**src/rtl/mem_arbiter.sv**
```systemverilog
// Two-port round-robin arbiter in front of a shared 32-word memory.
// Port A is a read-only fetch port; port B does loads/stores with an out-of-range error path.
module mem_arbiter #(
    parameter int unsigned ADDR_W    = 5,
    parameter bit          IDLE_PARK = 1'b0
) (
    input  logic        clk,
    input  logic        rst,

    input  logic        a_req,
    input  logic [31:0] a_addr,
    output logic        a_gnt,
    output logic        a_rvalid,
    output logic [31:0] a_rdata,

    input  logic        b_req,
    input  logic        b_wen,
    input  logic [31:0] b_addr,
    input  logic [31:0] b_wdata,
    output logic        b_gnt,
    output logic        b_rvalid,
    output logic [31:0] b_rdata,
    output logic        b_err,

    output logic        m_wen,
    output logic [31:0] m_addr,
    output logic [31:0] m_wdata,
    input  logic [31:0] m_rdata
);

    localparam logic [31:0] IDX_MASK = 32'((64'd1 << ADDR_W) - 64'd1);

    typedef enum logic {
        OWNER_A = 1'b0,
        OWNER_B = 1'b1
    } owner_e;

    owner_e      last_gnt_q, last_gnt_d;
    logic        a_rvalid_q, a_rvalid_d;
    logic [31:0] a_rdata_q,  a_rdata_d;
    logic        b_rvalid_q, b_rvalid_d;
    logic [31:0] b_rdata_q,  b_rdata_d;
    logic        b_err_q,    b_err_d;
    logic        b_oor;

    assign b_oor = |(b_addr & ~IDX_MASK);

    always_ff @(posedge clk or posedge rst) begin
        if (rst) begin
            last_gnt_q <= OWNER_B;
            a_rvalid_q <= 1'b0;
            a_rdata_q  <= '0;
            b_rvalid_q <= 1'b0;
            b_rdata_q  <= '0;
            b_err_q    <= 1'b0;
        end else begin
            last_gnt_q <= last_gnt_d;
            a_rvalid_q <= a_rvalid_d;
            a_rdata_q  <= a_rdata_d;
            b_rvalid_q <= b_rvalid_d;
            b_rdata_q  <= b_rdata_d;
            b_err_q    <= b_err_d;
        end
    end

    // Contention goes to whichever port was not granted last.
    always_comb begin
        a_gnt = 1'b0;
        b_gnt = 1'b0;
        if (!rst) begin
            if (a_req && b_req) begin
                if (last_gnt_q == OWNER_A) begin
                    b_gnt = 1'b1;
                end else begin
                    a_gnt = 1'b1;
                end
            end else begin
                a_gnt = a_req;
                b_gnt = b_req;
            end
        end
    end

    always_comb begin
        m_wen   = b_gnt && b_wen && !b_oor;
        m_wdata = b_wdata;
        if (a_gnt) begin
            m_addr = a_addr & IDX_MASK;
        end else if (b_gnt) begin
            m_addr = b_addr & IDX_MASK;
        end else if (IDLE_PARK) begin
            m_addr = b_addr & IDX_MASK;
        end else begin
            m_addr = a_addr & IDX_MASK;
        end
    end

    always_comb begin
        last_gnt_d = last_gnt_q;
        if (a_gnt) begin
            last_gnt_d = OWNER_A;
        end else if (b_gnt) begin
            last_gnt_d = OWNER_B;
        end

        a_rvalid_d = a_gnt;
        a_rdata_d  = a_gnt ? m_rdata : a_rdata_q;

        // Out-of-range reads still complete, returning zero alongside the error.
        b_rvalid_d = b_gnt && !b_wen;
        b_rdata_d  = b_rdata_q;
        if (b_rvalid_d) begin
            b_rdata_d = b_oor ? '0 : m_rdata;
        end
        b_err_d = b_gnt && b_oor;
    end

    assign a_rvalid = a_rvalid_q;
    assign a_rdata  = a_rdata_q;
    assign b_rvalid = b_rvalid_q;
    assign b_rdata  = b_rdata_q;
    assign b_err    = b_err_q;

endmodule

```
**config.mk**
```make
export PLATFORM = asap7
export DESIGN_NAME = mem_arbiter
export DESIGN_NICKNAME = d
export VERILOG_FILES = /design/src/rtl/mem_arbiter.sv
export SDC_FILE = /design/constraint.sdc
export NUM_CORES = 1
export LEC_CHECK = 0
export ABC_AREA = 1
export BUFFER_PORTS_ARGS = -buffer_cell BUFx4_ASAP7_75t_R
export CAP_MARGIN = 20
export CORE_MARGIN = 1.5
export CORE_UTILIZATION = 50
export CORNER = BC
export CTS_BUF_LIST = BUFx8_ASAP7_75t_R
export CTS_CLUSTER_SIZE = 12
export DETAILED_ROUTE_END_ITERATION = 16
export PLACE_DENSITY = 0.85
export SETUP_SLACK_MARGIN = 5.0
export SYNTH_ARGS = -nofsm -noshare
export SYNTH_HDL_FRONTEND = slang
export SYNTH_SLANG_ARGS = --single-unit
```
**constraint.sdc**
```tcl
# times in ps, capacitances in fF
create_clock -name clk -period 320 [get_ports clk]
set_input_delay 64 -clock clk [delete_from_list [all_inputs] [get_ports clk]]
set_output_delay 64 -clock clk [all_outputs]
set_load 2 [all_outputs]
```
==> results.yml, run 1 <==
min_path:
  min_path_type: "input pin to flip-flop"
  whs_path_depth: 3
yosys:
  syn_area_um2: 56.4
  synthTopCellsByArea: "DFFASRHQNx1 (46%), BUFx2 (9.2%), NAND2x2 (8.3%)"
  netlist_top_cells_count: "BUFx2 (71), INVx1 (69), DFFASRHQNx1 (68)"
  ys_warn_count: 1
  yosys.cell_types.count: 21
  yosysTopAreaCell: "DFFASRHQNx1"
  synth_seq_cells: 68
  synthArstFlopShare_pct: 100
  ys.flop_type: "DFFASRHQNx1"
  synthCells: 424
  yosysSeqAreaShare_pct: 45.7
  yosys.cell_count.top_type: "BUFx2"
  synth_top_area_share_pct: 45.7
  synth_area_per_cell_um2: 0.133
job:
  cap_violations: 0
global_route:
  gr-total-overflow: 0
  grt_usage_pct: 8.86
  grt_max_degree: 69
  grt_pass1_wl_mm: 2.05
  grt_pass1_vias: 3992
sta:
  finClkSkew_ps: 1.81
  worstMarginPinSlew_ps: 168
  hold_viol_final: 0
  min_period_ps: 259
  fin_setup_tns_ps: 0
  final-setup-viol-count: 0
  relSlewSlack_pct: 47.6
  rsz0062_at_grt: "no"
  fmax_mhz: 3870
  slew_violations: 0
  final.period_utilization_pct: 80.8
route:
  postRouteAntennaNets: 0
  drc_errors: 0
  drtIter0Drc: 79
  wl_per_cell_um: 1.94
  routed_via_density: 5.95
  routed_wirelength_mm: 1.33
  vias: 4078
  drtPass1Iterations: 3
setup_path:
  critPathSlowestCell: "DFFASRHQNx1"
  max_stage_delay_ps: 44
  worstPathCellList: "INVx1, NAND2x2, NAND2x2, INVx1, NAND2x1, NOR2x1, BUFx4"
  cp.required_ps: 256
  worstPathArrival_ps: 195
  end_kind: "output port"
  path_class: "flip-flop to output port"
  cp-start-kind: "flip-flop"
  rr_worst_depth: 7
  crit_fanout: 7
clocking:
  htreeDepth: 3
  clk_latency_ps: 40
  cts.clk_slew.worst_paths_ps: 12
  cts-root-buf: "BUFx8"
  cts_resized: 0
  cts_buffer_depth: 2
  cts_setup_buffers: 0
  ctsHoldBuffers: 0
  clock_sinks: 68
  numCtsBuffers: 9
  cts_tree: "built"
floorplanning:
  die_w_um: 13.6
  row_count: 38
  core_um2: 109
  dieHeight_um: 13.6
  io-pin-count: 267
  start_util_pct: 51.9
  die-area_um2: 185
pwr:
  powerDensity_nw_per_um2: 10700
  ir_drop_uv: 4850
  p_leak_nw: 39.7
placement:
  hpwl_mm: 1.03
  place.gp.congestion: 0.547
  placed_area_um2: 71.9
  portBuffers: 148
cells_and_area:
  stdcell_area_um2: 74.3
  antenna_cells: 0
  drive_above_1_share_pct: 34.8
  multiInputGateArea_um2: 21.0
  fillers: 596
  regArea_um2: 25.8
  syn2layout_area_growth_pct: 31.8
  nets: 737
outcome:
  status: "completed"
[where the power goes]
part	switching (W)	internal, W
sequential	0.00000995	0.000260
clock	0.000119	0.000173
combinational	0.000118	0.000115
total	0.000247	0.000549
[layer usage]
metal	wire length [µm]	vias up	GRT usage (%)
M7	0	-	0
M3	585	371	16.3
M6	2	0	0.340
M4	225	119	6.39
M1	-	1498	-
M2	431	2068	17.8
M5	84	22	3.29
[per-stage QoR]
stage                     cells  setup WS (ps)  power [W]  hold slack (ps)  utilization, %
after floorplan             517           51.4   0.000422             52.6               -
after global placement      669           75.9   0.000507             47.6            66.2
final                       685           61.3   0.000796             44.3            68.4
after global routing        685           52.7   0.000823             41.9            68.4
after detailed placement    669           74.5   0.000509             47.7            66.2
after CTS                   685           60.6   0.000800             43.8            68.4
[area by class of cell]
type	count	area share [%]
clock buffers	12	2.83
repair buffers	153	20.9
clock inverters	4	0.353
flip-flops and latches	68	34.7
well taps	76	2.98
tie cells	95	5.59
multi-input cells	205	28.3
inverters	72	4.38
[sequential cells by signal, summed over array words and instances, names as in the netlist]
name / cells
a_rdata: 32
a_rvalid: 1
b_err: 1
b_rdata: 32
b_rvalid: 1
last_gnt_q: 1
[layout by cell type (no fill, tap or decap)]
| master | n |
|---|---|
| OAI21x1 | 32 |
| NAND2x2 | 32 |
| INVx5 | 1 |
| AND2x4 | 1 |
| BUFx4 | 148 |
| NOR2x2 | 1 |
| INVx1 | 69 |
| TIEHIx1 | 68 |
| NOR2x1 | 14 |
| NOR3x1 | 2 |
| INVx2 | 3 |
| AND3x1 | 37 |
| INVx3 | 3 |
| NAND2x1 | 42 |
| BUFx8 | 12 |
| DFFASRHQNx1 | 68 |
| BUFx3 | 5 |
| AND2x2 | 6 |
| TIELOx1 | 27 |
| AO21x1 | 38 |
[worst max-delay path, delay by kind of cell (launching register included)]
kind | cells | cell delay (ps)
buffers and inverters | 3 | 53
DFF | 1 | 44
and+or+nand+nor | 4 | 56
[path summary, 6_finish.rpt]
kind	startpoint	end	slack [ps]
worst max-delay path	last_gnt_q	m_wen	61
worst min-delay path	m_rdata[31]	b_rdata[31]	44
worst max register to register	last_gnt_q	b_rdata[7]	112
worst min register to register	a_rdata[10]	a_rdata[10]	48
max in group asynchronous	rst	last_gnt_q	173
min in group asynchronous	rst	a_rdata[8]	76
[logic make-up after synthesis]
family,share of synthesized area [%]
flip-flops,45.7
AND/OR/NAND/NOR,24.7
other,0.155
AO/OA/AOI/OAI,12.5
buffers and inverters,16.9
No activity file was read; power rests on OpenSTA's default activity.
==> run 2: changes to the inputs <==
--- a/config.mk
+++ b/config.mk
@@ -9,12 +9,12 @@
 export BUFFER_PORTS_ARGS = -buffer_cell BUFx4_ASAP7_75t_R
 export CAP_MARGIN = 20
 export CORE_MARGIN = 1.5
-export CORE_UTILIZATION = 50
+export CORE_UTILIZATION = 42
 export CORNER = BC
 export CTS_BUF_LIST = BUFx8_ASAP7_75t_R
 export CTS_CLUSTER_SIZE = 12
 export DETAILED_ROUTE_END_ITERATION = 16
-export PLACE_DENSITY = 0.85
+export PLACE_DENSITY = 0.76
 export SETUP_SLACK_MARGIN = 5.0
 export SYNTH_ARGS = -nofsm -noshare
 export SYNTH_HDL_FRONTEND = slang
==> constraint.sdc (replaced) <==
# times in ps, capacitances in fF
create_clock -name clk -period 210 [get_ports clk]
set_input_delay 42 -clock clk [delete_from_list [all_inputs] [get_ports clk]]
set_output_delay 42 -clock clk [all_outputs]
set_load 2 [all_outputs]
==> results.yml, run 2 (same netlist as run 1, synthesis figures left out) <==
setup_path:
  worstPathCellList: "INVx2, NAND2x2, BUFx6f, AND3x1, AO21x1, BUFx4f"
  path_class: "flip-flop to output port"
  cp-start-kind: "flip-flop"
  critPathSlowestCell: "DFFASRHQNx1"
  max_stage_delay_ps: 47
  cp_top_family: "flip-flops"
  r2r_start: "last_gnt_q"
  crit_path_start: "last_gnt_q"
  end_kind: "output port"
  cp.required_ps: 168
  crit_fanout: 4
  cp.buffers_inverters: 3
  worstPathArrival_ps: 171
clocking:
  htreeDepth: 3
  ctsHoldBuffers: 0
  cts-root-buf: "BUFx8"
  cts.clk_slew.worst_paths_ps: 11
  cts_buffer_depth: 2
  clock_sinks: 68
  clk_latency_ps: 39
  numCtsBuffers: 9
  cts_tree: "built"
sta:
  final-setup-viol-count: 6
  slew_violations: 0
  setup_ws_ps: -3.29
  hold_viol_final: 0
  finClkSkew_ps: 1.70
  fmax_mhz: 4690
  relSlewSlack_pct: 56.1
  worstMarginPinSlew_ps: 140
  rsz0062_at_grt: "yes"
  final.period_utilization_pct: 102
  min_period_ps: 213
floorplanning:
  io-pin-count: 267
  die-area_um2: 213
  core_um2: 131
  die_w_um: 14.6
  start_util_pct: 43.0
  row_count: 42
  dieHeight_um: 14.6
route:
  wl_per_cell_um: 1.92
  routed_wirelength_mm: 1.36
  drtPass1Iterations: 3
  m3_length_um: 582
  wl_m4_um: 228
  drc_errors: 0
  wl_m2_um: 470
  postRouteAntennaNets: 0
  vias: 4134
  routed_via_density: 5.83
  drtIter0Drc: 91
cells_and_area:
  stdcell_area_um2: 76.5
  layout_commonest_cell: "BUFx4"
  syn2layout_area_growth_pct: 35.7
  nets: 753
  final_cells: 709
  final_util_pct: 58.4
  drive_above_1_share_pct: 36.0
  antenna_cells: 0
  final_cell_mix: "BUFx4 (143), INVx1 (72), DFFASRHQNx1 (68), TIEHIx1 (68), NAND2x1 (42)"
placement:
  place_ws_ps: 8.10
  portBuffers: 148
  place.gp.congestion: 0.543
  placed_area_um2: 73.2
  dp_cells: 685
  hpwl_mm: 1.05
global_route:
  grt_pass1_vias: 3995
  grt_max_degree: 62
  grt_pass1_wl_mm: 2.07
  gr-total-overflow: 0
  grt_usage_pct: 7.76
outcome:
  violations: "setup timing"
  status: "finished, violations left"
pwr:
  ir_drop_uv: 5450
  p_leak_nw: 42.5
  finalPower_w: 0.00117
  powerDensity_nw_per_um2: 15300
job:
  cap_violations: 0
min_path:
  min_path_type: "input pin to flip-flop"
  min_from: "m_rdata[23]"
[run 2: final timing paths]
kind	endpoint	slack, ps	depth (start not counted)
setup / recovery	m_addr[3]	-3	6
hold / removal	b_rdata[23]	22	3
setup reg to reg	b_rdata[26]	9	10
hold reg to reg	a_rdata[9]	48	2
max in group asynchronous	b_rdata[3]	123	3
min in group asynchronous	a_rdata[21]	23	3
[run 2: routing by layer]
metal / up-vias / part of all wire (%) / GRT usage [%]
M6: 0 / 0.074 / 0.207
M2: 2128 / 35 / 15.4
M3: 342 / 43 / 14.0
M7: - / 0 / 0
M4: 118 / 17 / 6.38
M5: 16 / 5.7 / 2.59
M1: 1530 / - / -
[run 2: what timing repair did]
item	4_1_cts	5_1_grt
pin swaps	7	5
gates cloned	0	1
setup endpoints to repair	7	10
setup buffers	4	3
resized for setup	8	6
[run 2: through the flow]
stage          TNS (ps)  hold slack (ps)
5_1_grt           -37.2             20.4
2_1_floorplan         0             45.6
3_5_place_dp          0             47.8
6_report          -14.0             22.4
4_1_cts           -12.2             21.3
3_3_place_gp          0             47.7
[run 2: power by group]
part	internal (W)	switching, W	leakage, nW
combinational	0.000193	0.000186	33.7
sequential	0.000397	0.0000146	7.26
clock	0.000202	0.000177	1.53
[run 2: cell type report]
class / count / area (µm²)
fillers: 704 / 54.6
inverters: 72 / 3.31
multi-input cells: 205 / 21.1
clock inverters: 7 / 0.350
repair buffers: 169 / 17.8
well taps: 84 / 2.45
flip-flops and latches: 68 / 25.8
tie cells: 95 / 4.16
clock buffers: 9 / 1.57
[run 2: worst min-delay path, delay by kind of cell]
kind                   cells  cell delay [ps]
buffers and inverters      1               16
and+or+nand+nor            1                9
AOI/OAI and AO/OA          1                6
==> run 3: changes to the inputs <==
--- a/config.mk
+++ b/config.mk
@@ -9,13 +9,13 @@
 export BUFFER_PORTS_ARGS = -buffer_cell BUFx4_ASAP7_75t_R
 export CAP_MARGIN = 20
 export CORE_MARGIN = 1.5
-export CORE_UTILIZATION = 42
+export CORE_UTILIZATION = 41
 export CORNER = BC
-export CTS_BUF_LIST = BUFx8_ASAP7_75t_R
 export CTS_CLUSTER_SIZE = 12
 export DETAILED_ROUTE_END_ITERATION = 16
-export PLACE_DENSITY = 0.76
+export PLACE_DENSITY = 0.86
 export SETUP_SLACK_MARGIN = 5.0
+export SLEW_MARGIN = 0
 export SYNTH_ARGS = -nofsm -noshare
 export SYNTH_HDL_FRONTEND = slang
 export SYNTH_SLANG_ARGS = --single-unit
==> results.yml, run 3 (same netlist as run 1, synthesis figures left out) <==
placement:
  place_ws_ps: 10.6
  hpwl_mm: 1.09
  placed_area_um2: 73.4
  place.gp.congestion: 0.556
  portBuffers: 148
setup_path:
  reg2reg_setup_slack_ps: -9
  crit_path_start: "last_gnt_q"
  max_stage_delay_ps: 49
  regToRegEndpoint: "b_rdata[11]"
  path_class: "flip-flop to output port"
  r2r_start: "last_gnt_q"
  worstPathCellList: "INVx2, NAND2x2, NAND2x2, BUFx6f, AO21x1, BUFx4f"
  worstPathArrival_ps: 181
  end_kind: "output port"
  crit_fanout: 6
  critPathSlowestCell: "DFFASRHQNx1"
  cp_common_cell: "NAND2x2"
  cp-start-kind: "flip-flop"
  rr_worst_depth: 12
  cp.required_ps: 168
clocking:
  clock_sinks: 68
  cts_buffer_depth: 2
  ctsHoldBuffers: 0
  cts-root-buf: "BUFx4"
  cts_tree: "built"
  clk_latency_ps: 45
  numCtsBuffers: 9
  htreeDepth: 3
  cts.clk_slew.worst_paths_ps: 16
min_path:
  whs_path_depth: 3
  min_path_type: "input pin to flip-flop"
  min_to: "b_rdata[28]"
  min_from: "m_rdata[28]"
global_route:
  gr-total-overflow: 0
  busiest_layer: "M3"
  grtUsagem4_pct: 5.55
  grtUsagem2_pct: 15.0
  grt_usage_pct: 7.75
  grt_pass1_vias: 4025
  grt_pass1_wl_mm: 2.10
  use_m3_pct: 15.0
  grt_max_degree: 69
sta:
  fmax_mhz: 4490
  rsz0062_at_grt: "yes"
  hold_viol_final: 0
  setup_ws_ps: -12.9
  worstMarginPinSlew_ps: 164
  final.period_utilization_pct: 106
  slew_violations: 0
  min_period_ps: 223
  finClkSkew_ps: 2.43
  relSlewSlack_pct: 48.7
  final-setup-viol-count: 34
floorplanning:
  die_w_um: 14.7
  row_count: 42
  die-area_um2: 217
  dieHeight_um: 14.7
  io-pin-count: 267
  core_um2: 132
  start_util_pct: 42.6
route:
  drtIter0Drc: 40
  routed_wirelength_mm: 1.44
  postRouteAntennaNets: 0
  routed_via_density: 5.85
  wl_m4_um: 226
  wl_m2_um: 468
  drc_errors: 0
  wl_per_cell_um: 2.00
  drtPass1Iterations: 4
  m3_length_um: 655
  vias: 4226
pwr:
  power_frac_seq_pct: 34.4
  ir_drop_uv: 5480
  powerDensity_nw_per_um2: 14900
  power.share.combinational_pct: 33.3
  p_leak_nw: 48.4
  pwr-share-clk_pct: 32.3
  p_sw_w: 0.000372
  swShare_pct: 31.2
  p_int_w: 0.000820
outcome:
  violations: "setup timing"
  status: "finished, violations left"
cells_and_area:
  antenna_cells: 0
  layout_commonest_cell: "BUFx4"
  syn2layout_area_growth_pct: 41.9
  stdcell_area_um2: 80.0
  nets: 768
  drive_above_1_share_pct: 39.4
  final_cell_mix: "BUFx4 (150), DFFASRHQNx1 (68), TIEHIx1 (68)"
job:
  cap_violations: 0
[run 3: cell types whose count changed in the layout (fill, tap and decap cells not counted), sizes merged]
cell	delta
BUF	+20
INV	-6
[run 3: worst max path at each step]
| stage | slack, ps | endpoint |
|---|---|---|
| finish | -13 | m_addr[3] |
| global route | -21 | m_addr[4] |
| CTS | -12 | m_addr[3] |
| detailed placement | 11 | m_wen |
| global placement | 12 | m_wen |
| floorplan | 9 | m_wen |
[run 3: power groups by stage]
stage / sequential (W) / combinational (W) / clock [W]
2_1_floorplan: 0.000417 / 0.000226 / 0
3_3_place_gp: 0.000419 / 0.000361 / 0
3_5_place_dp: 0.000419 / 0.000364 / 0
4_1_cts: 0.000411 / 0.000372 / 0.000389
5_1_grt: 0.000412 / 0.000414 / 0.000405
6_report: 0.000410 / 0.000396 / 0.000385
[run 3: critical path, delay by kind of cell (launching register included)]
| kind | cells | cell delay (ps) |
|---|---|---|
| simple gates | 2 | 27 |
| buf+inv | 3 | 41 |
| compound gates | 1 | 17 |
| flops | 1 | 49 |
[run 3: what timing repair did]
item | in CTS | in global routing
setup buffers | 4 | 14
resized for setup | 12 | 45
setup endpoints to repair | 7 | 39
pin swaps | 7 | 7
cloned | 0 | 4
[run 3: area by class of cell]
cell class	instances	area (µm²)
Fill cell	662	52.3
Sequential cell	68	25.8
Multi-Input combinational cell	205	21.5
Timing Repair Buffer	183	20.8
Tie cell	95	4.16
Inverter	72	3.35
Tap cell	84	2.45
Clock buffer	15	1.88
Timing Repair inverter	1	0.117
[run 3: per-layer routing]
metal	up-vias	part of all wire (%)
M7	-	0
M6	0	0
M5	4	6.4
M4	149	16
M3	324	45
M2	2190	32
M1	1559	-
[run 3: stage by stage]
step	utilization, %	hold WS, ps	setup TNS (ps)	cells	power (W)
detailed placement	55.5	47.7	0	686	0.000784
global placement	55.5	47.6	0	686	0.000779
global route	60.5	10.3	-543	723	0.00123
floorplan	-	45.6	0	517	0.000643
CTS	57.3	14.7	-69.6	705	0.00117
finish	60.5	12.7	-221	723	0.00119
